==> src/rtl/fifo_wr_arbiter_if.sv <==
// Bus between NUM_REQ producers, the write arbiter and the FIFO write port.
//   req_valid/req_data/req_ready : per-requester valid/ready handshake
//   fifo_full                    : FIFO backpressure
//   fifo_write_en/fifo_data_in   : FIFO write port
// Modports: master = producers + FIFO side (testbench), slave = arbiter.
`timescale 1ns/1ps
interface fifo_wr_arbiter_if #(
  parameter int unsigned NUM_REQ = 4,
  parameter int unsigned DATA_W  = 8
);
  logic [NUM_REQ-1:0]        req_valid;
  logic [NUM_REQ*DATA_W-1:0] req_data;
  logic [NUM_REQ-1:0]        req_ready;
  logic                      fifo_full;
  logic                      fifo_write_en;
  logic [DATA_W-1:0]         fifo_data_in;

  modport master (
    output req_valid, req_data, fifo_full,
    input  req_ready, fifo_write_en, fifo_data_in
  );

  modport slave (
    input  req_valid, req_data, fifo_full,
    output req_ready, fifo_write_en, fifo_data_in
  );
endinterface

==> src/rtl/fifo_wr_arbiter.sv <==
// Round-robin write arbiter sharing one FIFO write port among NUM_REQ
// producers. A grant lasts up to MAX_BURST accepted beats, or until the
// granted requester drops valid; one IDLE arbitration cycle sits between
// grants, and the released requester has lowest priority next time.
// Ports:
//   clk    : clock, rising edge
//   reset  : asynchronous active-low reset
//   bus    : fifo_wr_arbiter_if.slave (requester handshakes + FIFO write port)
//   grant  : one-hot current grant, 0 when idle
//   busy   : high while a grant is active
// Optional build macro FIFO_ARB_HIPRI_EN: requester 0 becomes high priority
// (wins every arbitration it requests, and pre-empts other grants after a beat).
`timescale 1ns/1ps
module fifo_wr_arbiter #(
  parameter int unsigned NUM_REQ   = 4,
  parameter int unsigned DATA_W    = 8,
  parameter int unsigned MAX_BURST = 4
) (
  input  logic               clk,
  input  logic               reset,
  fifo_wr_arbiter_if.slave   bus,
  output logic [NUM_REQ-1:0] grant,
  output logic               busy
);

  localparam int unsigned IDX_W = $clog2(NUM_REQ);
  localparam int unsigned CNT_W = (MAX_BURST > 1) ? $clog2(MAX_BURST) : 1;

  typedef enum logic {
    ST_IDLE  = 1'b0,
    ST_GRANT = 1'b1
  } state_t;

  state_t             r_state, w_state_nxt;
  logic [NUM_REQ-1:0] r_grant, w_grant_nxt;
  logic [IDX_W-1:0]   r_gidx,  w_gidx_nxt;
  logic [IDX_W-1:0]   r_last,  w_last_nxt;
  logic [CNT_W-1:0]   r_cnt,   w_cnt_nxt;

  logic [IDX_W-1:0]   w_cand;
  logic [IDX_W-1:0]   w_rr_idx;
  logic               w_rr_any;
  logic               w_beat;
  logic               w_release;

  // State register; reset leaves the pointer on the last index so requester 0 wins first
  always_ff @(posedge clk or negedge reset) begin
    if (!reset) begin
      r_state <= ST_IDLE;
      r_grant <= '0;
      r_gidx  <= '0;
      r_last  <= IDX_W'(NUM_REQ - 1);
      r_cnt   <= '0;
    end else begin
      r_state <= w_state_nxt;
      r_grant <= w_grant_nxt;
      r_gidx  <= w_gidx_nxt;
      r_last  <= w_last_nxt;
      r_cnt   <= w_cnt_nxt;
    end
  end

  // Next-state and handshake outputs
  always_comb begin
    w_state_nxt       = r_state;
    w_grant_nxt       = r_grant;
    w_gidx_nxt        = r_gidx;
    w_last_nxt        = r_last;
    w_cnt_nxt         = r_cnt;
    w_cand            = '0;
    w_rr_idx          = r_last;
    w_rr_any          = 1'b0;
    w_beat            = 1'b0;
    w_release         = 1'b0;
    bus.req_ready     = '0;
    bus.fifo_write_en = 1'b0;
    bus.fifo_data_in  = bus.req_data[32'(r_gidx)*DATA_W +: DATA_W];
    grant             = r_grant;
    busy              = (r_state == ST_GRANT);

    // Circular search upward from the requester after the last round-robin winner
    for (int unsigned k = 1; k <= NUM_REQ; k++) begin
      w_cand = IDX_W'((32'(r_last) + k) % NUM_REQ);
      if (!w_rr_any && bus.req_valid[w_cand]) begin
        w_rr_any = 1'b1;
        w_rr_idx = w_cand;
      end
    end

    case (r_state)
      ST_IDLE: begin
`ifdef FIFO_ARB_HIPRI_EN
        // Priority grant to requester 0 leaves the round-robin pointer alone
        if (bus.req_valid[0]) begin
          w_state_nxt = ST_GRANT;
          w_gidx_nxt  = '0;
          w_grant_nxt = NUM_REQ'(1);
          w_cnt_nxt   = '0;
        end else
`endif
        if (w_rr_any) begin
          w_state_nxt = ST_GRANT;
          w_gidx_nxt  = w_rr_idx;
          w_last_nxt  = w_rr_idx;
          w_grant_nxt = NUM_REQ'(1) << w_rr_idx;
          w_cnt_nxt   = '0;
        end
      end

      ST_GRANT: begin
        w_beat            = bus.req_valid[r_gidx] && !bus.fifo_full;
        bus.req_ready     = bus.fifo_full ? '0 : r_grant;
        bus.fifo_write_en = w_beat;
        // Dropped valid always releases, even while the FIFO is full
        w_release = !bus.req_valid[r_gidx] ||
                    (w_beat && (r_cnt == CNT_W'(MAX_BURST - 1)));
`ifdef FIFO_ARB_HIPRI_EN
        if (w_beat && (r_gidx != '0) && bus.req_valid[0]) begin
          w_release = 1'b1;
        end
`endif
        if (w_release) begin
          w_state_nxt = ST_IDLE;
          w_grant_nxt = '0;
          w_cnt_nxt   = '0;
        end else if (w_beat) begin
          w_cnt_nxt = r_cnt + CNT_W'(1);
        end
      end

      default: begin
        w_state_nxt = ST_IDLE;
        w_grant_nxt = '0;
      end
    endcase
  end

endmodule

==> src/flat_wrapper.sv <==
// flat-port wrapper written by rule: the top's interface ports become plain ports
module fifo_wr_arbiter_flat 
#(
  parameter int unsigned NUM_REQ   = 4,
  parameter int unsigned DATA_W    = 8,
  parameter int unsigned MAX_BURST = 4
)
  (clk, reset, grant, busy, bus_req_valid, bus_req_data, bus_fifo_full, bus_req_ready, bus_fifo_write_en, bus_fifo_data_in);
  fifo_wr_arbiter_if #(.NUM_REQ(NUM_REQ), .DATA_W(DATA_W)) bus_i ();
  input  logic clk;
  input  logic reset;
  output logic [NUM_REQ-1:0] grant;
  output logic busy;
  input wire logic [$bits(bus_i.req_valid)-1:0] bus_req_valid;
  input wire logic [$bits(bus_i.req_data)-1:0] bus_req_data;
  input wire logic [$bits(bus_i.fifo_full)-1:0] bus_fifo_full;
  output wire logic [$bits(bus_i.req_ready)-1:0] bus_req_ready;
  output wire logic [$bits(bus_i.fifo_write_en)-1:0] bus_fifo_write_en;
  output wire logic [$bits(bus_i.fifo_data_in)-1:0] bus_fifo_data_in;
  assign bus_i.req_valid = bus_req_valid;
  assign bus_i.req_data = bus_req_data;
  assign bus_i.fifo_full = bus_fifo_full;
  assign bus_req_ready = bus_i.req_ready;
  assign bus_fifo_write_en = bus_i.fifo_write_en;
  assign bus_fifo_data_in = bus_i.fifo_data_in;
  fifo_wr_arbiter #(.NUM_REQ(NUM_REQ), .DATA_W(DATA_W), .MAX_BURST(MAX_BURST)) u_core (.clk(clk), .reset(reset), .bus(bus_i), .grant(grant), .busy(busy));
endmodule
==> config.mk <==
export PLATFORM = ihp-sg13g2
export DESIGN_NAME = fifo_wr_arbiter_flat
export DESIGN_NICKNAME = d
export VERILOG_FILES = /design/src/rtl/fifo_wr_arbiter_if.sv /design/src/rtl/fifo_wr_arbiter.sv /design/src/flat_wrapper.sv
export SDC_FILE = /design/constraint.sdc
export NUM_CORES = 1
export LEC_CHECK = 0
export BUFFER_PORTS_ARGS = -buffer_cell sg13g2_buf_2
export CORE_AREA = 20 20 83 86
export CTS_BUF_LIST = sg13g2_buf_4
export DETAILED_ROUTE_END_ITERATION = 16
export DIE_AREA = 0 0 103 106
export PLACE_DENSITY = 0.82
export REMOVE_ABC_BUFFERS = 1
export SYNTH_ARGS = -nofsm -noshare
export SYNTH_HDL_FRONTEND = slang
export SYNTH_SLANG_ARGS = --single-unit
==> constraint.sdc <==
create_clock -name clk -period 2.6 [get_ports clk]
set_clock_uncertainty 0.15 [all_clocks]
set_input_delay 0.52 -clock clk [delete_from_list [all_inputs] [get_ports clk]]
set_output_delay 0.52 -clock clk [all_outputs]
set_load 0.05 [all_outputs]
==> impl_metrics.tcl, run 1 <==
set metrics [dict create \
    clock_path_buffers 2 \
    max_freq_mhz 541 \
    critPathMaxStageDelay_ns 0.33 \
    wl_per_cell_um 29.2 \
    drcViolationCount 0 \
    area_growth_pct 33.5 \
    avgSynthCellArea_um2 18.3 \
    drv_fanout 0 \
    finalSetupViolCount 0 \
    drv_cap 0 \
    vias_per_cell 5.86 \
    cts_resized 0 \
    critPathRequiredTime_ns 1.93 \
    design.die.area_um2 10900 \
    power_w 0.00106 \
    ys_ff_latch 11 \
    criticalPathCategory "reg -> out" \
    grt_max_degree 9 \
    synthTopCellsByArea "dfrbpq_1 (35%), mux4_1 (23%), o21ai_1 (4.8%)" \
    critPathSlowestCell "buf_1" \
    nFillCells 222 \
    grt_usage 0.0549 \
    post-cts-setup-buffers 0 \
    grt_setup_unrepaired "no" \
    clkSinkCount 11 \
    syn_inst 83 \
    start_util 0.403 \
    worst_hold_path_type "reg -> reg" \
    grt_pass1_vias 923 \
    antenna_left 0 \
    io_pins 57 \
    insertion_delay_ns 0.17 \
    grt_overflow_total 0 \
    maxSlewHeadroom 0.848 \
    antennaDiodeCount 0 \
    regArea_um2 539 \
    rows 16 \
    port_buffers 56 \
    hold_violations 0 \
    ys_warn_count 1 \
    die_x_um 103 \
    core_area_um2 3770 \
    synth.cell_area_um2 1520 \
    clk_pin_slew_ns 0.04 \
    tns_ns 0 \
    ctsHoldBuffers 0 \
    crit_chain "buf_1 > mux4_1 > buf_2" \
    peakVddDrop_v 0.00394 \
    wirelength_um 4210 \
    firstDrtPassIters 4 \
    crit_path_end_kind "output port" \
    cts_buffers 3 \
    cts_tree "done" \
    fp.dieH_um 106 \
    gp_congestion 0.504 \
    ys_seq_area_frac 0.354 \
    p_leak_nw 121 \
    htree_levels 1 \
    min_period_over_period 0.711 \
    tightest_slew_ns 0.381 \
    clockRootBuffer "buf_4" \
    final_max_slew_viol_count 0 \
    ys_types 22 \
    vias 844 \
    cp_max_fo 8 \
    synth_top_area_share 0.354 \
    status "completed" \
    post_route_cells_drive_above_1_share 0.431 \
    synth_top_cell_by_area "dfrbpq_1" \
    dp_hpwl_um 3610 \
    grt_pass1_wl_um 6340 \
    drt_iter0_markers 51 \
    power_density_nw_per_um2 522 \
    arrival_ns 1.18 \
    min_period_ns 1.85 \
    antenna_found_initial 0 \
    taps 0 \
    multi_input_area_um2 887 \
    critPathLaunchType "flop" \
    layout.nets 184 \
]
[through the flow]
step                setup slack (ns)   util  cells  hold WS [ns]  cell area, um2
floorplan                      0.985      -     81         0.152            1450
global placement               0.829  0.525    140         0.141            1980
detailed placement             0.805  0.525    140         0.144            1980
CTS                            0.747  0.538    144         0.157            2030
global route                   0.693  0.538    144         0.171            2030
finish                         0.752  0.538    144         0.155            2030
[flip-flops by register name, summed over array words and instances (netlist names)]
register       cells
u_core.grant       4
u_core.r_cnt       2
u_core.r_gidx      2
u_core.r_last      2
u_core.busy        1
[cells in the mapped netlist]
master,n
a21o_1,2
and2_1,6
nor3_1,5
dfrbpq_1,11
mux2_2,1
mux4_1,9
a21o_2,1
nand2b_1,4
nand3_1,6
buf_16,1
nor4_2,1
a21oi_1,5
o21ai_1,8
or2_1,4
or3_1,1
and3_1,1
nand3b_1,1
inv_1,5
nor2_1,5
buf_8,1
nand2_1,4
or4_1,1
[cell usage in the layout (no fill, tap or decap), types with 2 or more instances in the layout]
| cell | synthesis | routed |
|---|---|---|
| buf_2 | 0 | 56 |
| dfrbpq_1 | 11 | 11 |
| mux4_1 | 9 | 9 |
| o21ai_1 | 8 | 8 |
| inv_1 | 5 | 6 |
| and2_1 | 6 | 6 |
| nand3_1 | 6 | 6 |
| nor2_1 | 5 | 5 |
| nor3_1 | 5 | 5 |
| a21oi_1 | 5 | 5 |
| or2_1 | 4 | 4 |
| nand2_1 | 4 | 4 |
| nand2b_1 | 4 | 4 |
| buf_4 | 0 | 3 |
| buf_1 | 0 | 3 |
| a21o_1 | 2 | 2 |
[final timing paths]
| path | from | end | slack [ns] | depth (start not counted) |
|---|---|---|---|---|
| setup / recovery | u_core.r_gidx[0]$_DFFE_PN0P_ | bus_fifo_data_in[7] | 0.75 | 3 |
| hold / removal | u_core.grant[2]$_DFFE_PN0P_ | u_core.grant[2]$_DFFE_PN0P_ | 0.15 | 2 |
| setup reg to reg | u_core.r_gidx[1]$_DFFE_PN0P_ | u_core.grant[1]$_DFFE_PN0P_ | 1.51 | 4 |
| hold reg to reg | u_core.grant[2]$_DFFE_PN0P_ | u_core.grant[2]$_DFFE_PN0P_ | 0.15 | 2 |
| max in group asynchronous | reset | u_core.grant[3]$_DFFE_PN0P_ | 1.62 | 2 |
| min in group asynchronous | reset | u_core.r_cnt[0]$_DFFE_PN0P_ | 0.41 | 1 |
[critical path: cells and delay by family, from the launching register on]
kind / cells / cell delay [ns]
muxes: 1 / 0.32
buffers and inverters: 2 / 0.48
DFF: 1 / 0.21
[kinds of logic after synthesis]
family | Yosys count | synth area share
and+or+nand+nor | 39 | 0.241
DFF | 11 | 0.354
AOI/OAI and AO/OA | 16 | 0.104
muxes | 10 | 0.238
buffers and inverters | 7 | 0.0632
[report_power, final]
group          internal (W)  switching [W]
registers          0.000322      0.0000455
logic              0.000264       0.000348
clock network     0.0000436      0.0000364
[metal layers]
metal   global-route usage  wire length, um
Metal3              0.0625             1340
Metal4                   0               60
Metal5                   0                0
Metal2               0.175             2810
[layout make-up]
class,instances,area share
multi-input cells,65,0.437
flip-flops and latches,11,0.265
repair buffers,59,0.261
clock buffers,3,0.0214
inverters,5,0.0134
clock inverters,1,0.00268
No activity file was read; power rests on OpenSTA's default activity.
==> run 2: changes to the inputs <==
--- a/config.mk
+++ b/config.mk
@@ -10,7 +10,7 @@
 export CTS_BUF_LIST = sg13g2_buf_4
 export DETAILED_ROUTE_END_ITERATION = 16
 export DIE_AREA = 0 0 103 106
-export PLACE_DENSITY = 0.82
+export PLACE_DENSITY = 0.85
 export REMOVE_ABC_BUFFERS = 1
 export SYNTH_ARGS = -nofsm -noshare
 export SYNTH_HDL_FRONTEND = slang
==> constraint.sdc (replaced) <==
create_clock -name clk -period 1.7 [get_ports clk]
set_clock_uncertainty 0.15 [all_clocks]
set_input_delay 0.34 -clock clk [delete_from_list [all_inputs] [get_ports clk]]
set_output_delay 0.34 -clock clk [all_outputs]
set_load 0.05 [all_outputs]
==> impl_metrics.tcl, run 2 (synthesized netlist as in run 1, its figures left out) <==
set metrics [dict create \
    start_util 0.403 \
    drv_cap 0 \
    design.die.area_um2 10900 \
    die_x_um 103 \
    antenna_found_initial 0 \
    maxSlewHeadroom 0.893 \
    gp_congestion 0.504 \
    drcViolationCount 0 \
    layout_common_cells "buf_2 (57), dfrbpq_1 (11), mux4_1 (9), o21ai_1 (8)" \
    post-cts-setup-buffers 0 \
    dp_hpwl_um 3600 \
    hold_violations 0 \
    grt_pass1_wl_um 6120 \
    criticalPathCategory "reg -> out" \
    crit_chain "mux4_1 > and2_1 > buf_2" \
    critPathLaunchType "flop" \
    nFillCells 209 \
    area_growth_pct 33.6 \
    tightest_slew_ns 0.269 \
    layout.nets 184 \
    cp_max_fo 7 \
    antenna_left 0 \
    wl_metal3_um 1370 \
    cts_tree "done" \
    regArea_um2 539 \
    dp_cells 140 \
    grt_overflow_total 0 \
    layout_commonest_cell "buf_2" \
    grt_pass1_vias 846 \
    min_period_over_period 0.911 \
    port_buffers 56 \
    wl_metal2_um 2700 \
    taps 0 \
    critPathTopFamily "multiplexers" \
    drv_fanout 0 \
    peakVddDrop_v 0.00494 \
    antennaDiodeCount 0 \
    grt_usage 0.0517 \
    clkSinkCount 11 \
    worst_hold_path_type "reg -> reg" \
    vias 846 \
    insertion_delay_ns 0.17 \
    vias_per_cell 5.88 \
    firstDrtPassIters 4 \
    fp.dieH_um 106 \
    rows 16 \
    routed-wl-metal4_um 45 \
    clockRootBuffer "buf_4" \
    largest_register_ffs 4 \
    final_max_slew_viol_count 0 \
    htree_levels 1 \
    finalSetupViolCount 0 \
    critPathBufInv 1 \
    ctsHoldBuffers 0 \
    core_area_um2 3770 \
    drt_iter0_markers 66 \
    clk_pin_slew_ns 0.04 \
    wl_per_cell_um 28.6 \
    min_period_ns 1.55 \
    p_leak_nw 123 \
    tns_ns 0 \
    crit_path_end_kind "output port" \
    post_route_cells_drive_above_1_share 0.438 \
    grt_max_degree 9 \
    critPathRequiredTime_ns 1.21 \
    clock_path_buffers 2 \
    multi_input_area_um2 887 \
    fin_cells 144 \
    wirelength_um 4120 \
    status "completed" \
    power_density_nw_per_um2 795 \
    critPathSlowestCell "mux4_1" \
    grt_setup_unrepaired "no" \
    maxUsedRoutingLayer "Metal4" \
    io_pins 57 \
    cts_resized 0 \
    max_freq_mhz 646 \
    arrival_ns 1.06 \
    critPathMaxStageDelay_ns 0.35 \
    cts_buffers 3 \
]
## run 2: cell types whose count changed in the layout (fill, tap and decap cells not counted)
| cell | delta |
|---|---|
| buf_1 | -1 |
| buf_2 | +1 |
## run 2: per-layer routing
metal / vias up / global-route usage
Metal1: 448 / -
Metal2: 384 / 0.166
Metal3: 14 / 0.0583
Metal4: 0 / 0
Metal5: - / 0
## run 2: path summary, 6_finish.rpt
path,cells past startpoint,to,startpoint,slack (ns)
worst max-delay path,3,bus_fifo_write_en,u_core.r_gidx[1]$_DFFE_PN0P_,0.15
worst max register to register,4,u_core.grant[3]$_DFFE_PN0P_,u_core.r_gidx[1]$_DFFE_PN0P_,0.48
worst min-delay path,2,u_core.grant[0]$_DFFE_PN0P_,u_core.grant[0]$_DFFE_PN0P_,0.16
max in group asynchronous,2,u_core.grant[2]$_DFFE_PN0P_,reset,0.92
worst min register to register,2,u_core.grant[0]$_DFFE_PN0P_,u_core.grant[0]$_DFFE_PN0P_,0.16
min in group asynchronous,1,u_core.r_cnt[0]$_DFFE_PN0P_,reset,0.23
## run 2: worst reg2reg max path, stage by stage (launching register included)
cell	delay, ns
dfrbpq_1	0.30
mux4_1	0.35
mux2_2	0.19
nand3_1	0.06
o21ai_1	0.05
## run 2: final cells by class
type                            instances  share of cell area
Clock buffer                            3              0.0214
Timing Repair Buffer                   59               0.261
Inverter                                5              0.0134
Clock inverter                          1             0.00268
Multi-Input combinational cell         65               0.436
Sequential cell                        11               0.265
## run 2: power breakdown
group          internal [W]  switching (W)  total [W]
registers          0.000493      0.0000805   0.000573
logic              0.000403       0.000520   0.000923
clock network     0.0000666      0.0000535   0.000120
## run 2: stage by stage
step	area (um2)	total power [W]	utilization	worst slack (ns)	hold slack, ns
final	2030	0.00162	0.539	0.152	0.156
after global routing	2030	0.00169	0.539	0.104	0.175
after CTS	2030	0.00162	0.539	0.145	0.158
after detailed placement	1980	0.00150	0.526	0.264	0.146
after global placement	1980	0.00148	0.526	0.289	0.141
after floorplan	1450	0.00126	-	0.369	0.152
==> run 3: changes to the inputs <==
==> constraint.sdc (replaced) <==
create_clock -name clk -period 1.3 [get_ports clk]
set_clock_uncertainty 0.15 [all_clocks]
set_input_delay 0.26 -clock clk [delete_from_list [all_inputs] [get_ports clk]]
set_output_delay 0.26 -clock clk [all_outputs]
set_load 0.05 [all_outputs]
==> impl_metrics.tcl, run 3 (synthesized netlist as in run 1, its figures left out) <==
set metrics [dict create \
    area_growth_pct 39.8 \
    drcViolationCount 0 \
    critPathLaunchType "flop" \
    peakVddDrop_v 0.00616 \
    tightest_slew_ns 0.269 \
    cp_max_fo 8 \
    insertion_delay_ns 0.17 \
    antennaDiodeCount 0 \
    p_leak_nw 120 \
    die_x_um 103 \
    worst_hold_path_type "in -> async" \
    wl_metal3_um 1300 \
    final_area_um2 2130 \
    clk_pin_slew_ns 0.04 \
    maxSlewHeadroom 0.893 \
    vias_per_cell 5.89 \
    crit_path_end_kind "output port" \
    taps 0 \
    fp.dieH_um 106 \
    drv_fanout 0 \
    rr_worst_depth 6 \
    firstDrtPassIters 4 \
    fin_hold_ws_ns 0.146 \
    criticalPathCategory "reg -> out" \
    min_period_over_period 0.962 \
    crit_chain "buf_8 > mux4_1 > buf_4" \
    routed-wl-metal4_um 131 \
    power_w 0.00224 \
    htree_levels 1 \
    reg2reg_setup_slack_ns 0.14 \
    placed_area_um2 2020 \
    clkSinkCount 11 \
    hold_violations 0 \
    rows 16 \
    status "completed" \
    antenna_left 0 \
    core_area_um2 3770 \
    grt_usage 0.0558 \
    antenna_found_initial 0 \
    critPathSlowestCell "mux4_1" \
    wl_per_cell_um 29.4 \
    final_max_slew_viol_count 0 \
    fin_ws_ns 0.0491 \
    layout_common_cells "buf_2 (48), buf_4 (11), mux4_1 (9), dfrbpq_1 (9), o21ai_1 (8)" \
    ctsHoldBuffers 0 \
    arrival_ns 0.84 \
    grt_overflow_total 0 \
    largest_register_ffs 4 \
    dp_hpwl_um 3630 \
    dpl_worst_slack_ns 0.0907 \
    wl_metal2_um 2920 \
    wirelength_um 4350 \
    critPathMaxStageDelay_ns 0.24 \
    io_pins 57 \
    drv_cap 0 \
    vias 871 \
    clock_path_buffers 2 \
    cts_tree "done" \
    start_util 0.403 \
    grt_pass1_vias 899 \
    rr_startpoint "u_core.r_gidx[1]$_DFFE_PN0P_" \
    max_freq_mhz 799 \
    grt_setup_unrepaired "no" \
    port_buffers 56 \
    critPathRequiredTime_ns 0.89 \
    design.die.area_um2 10900 \
    post_route_cells_drive_above_1_share 0.446 \
    grt_max_degree 9 \
    reg2reg_to "u_core.grant[1]$_DFFE_PN0P_" \
    layout_commonest_cell "buf_2" \
    drt_iter0_markers 29 \
    power_density_nw_per_um2 1050 \
    cts_buffers 3 \
    layout.nets 188 \
    gp_congestion 0.504 \
    grt_pass1_wl_um 6570 \
    clockRootBuffer "buf_4" \
    tns_ns 0 \
    min_period_ns 1.25 \
    finalSetupViolCount 0 \
]
-- run 3: changes by cell type in the layout (fill, tap and decap cells not counted), sizes merged --
cell / before / now
buf: 62 / 66
-- run 3: report_power, final --
| part | internal [W] | switching [W] |
|---|---|---|
| clock network | 0.0000870 | 0.0000692 |
| registers | 0.000650 | 0.0000816 |
| logic | 0.000615 | 0.000738 |
-- run 3: cell type report --
type,count,area (um2)
Clock inverter,1,5.44
Sequential cell,11,543
Clock buffer,3,43.5
Inverter,5,27.2
Multi-Input combinational cell,65,891
Fill cell,200,1650
Timing Repair Buffer,63,619
-- run 3: stage by stage --
stage / std cells / utilization
after CTS: 148 / 0.563
after global placement: 143 / 0.536
after detailed placement: 143 / 0.536
after global routing: 148 / 0.564
final: 148 / 0.564
after floorplan: 81 / -
-- run 3: what timing repair did --
action / CTS / global route
setup buffers: 1 / 0
gates resized for setup: 9 / 2
pin swaps: 0 / 0
hold endpoints to repair: 0 / 0
endpoints found under the setup margin: 9 / 13
-- run 3: per-layer routing --
| metal | vias up | global-route usage | share of wire |
|---|---|---|---|
| Metal5 | - | 0 | 0 |
| Metal4 | 0 | 0 | 0.030 |
| Metal3 | 21 | 0.0592 | 0.30 |
| Metal2 | 392 | 0.183 | 0.67 |
| Metal1 | 458 | - | - |
-- run 3: worst max-delay path by stage --
stage / startpoint / to / slack [ns] / depth (start not counted)
2_1_floorplan: u_core.busy$_DFF_PN0_ / bus_req_ready[0] / 0.05 / 3
3_3_place_gp: bus_req_valid[1] / bus_fifo_write_en / 0.10 / 4
3_5_place_dp: bus_req_valid[1] / bus_fifo_write_en / 0.09 / 4
4_1_cts: u_core.r_gidx[0]$_DFFE_PN0P_ / bus_fifo_data_in[2] / 0.01 / 3
5_1_grt: u_core.r_gidx[1]$_DFFE_PN0P_ / bus_fifo_write_en / 0.01 / 3
6_report: u_core.r_gidx[0]$_DFFE_PN0P_ / bus_fifo_data_in[5] / 0.05 / 3
-- run 3: worst max-delay path: cells and delay by family (launching register included) --
kind	cells	cell delay, ns
multiplexers	1	0.24
buffers and inverters	2	0.23
flip-flops	1	0.21
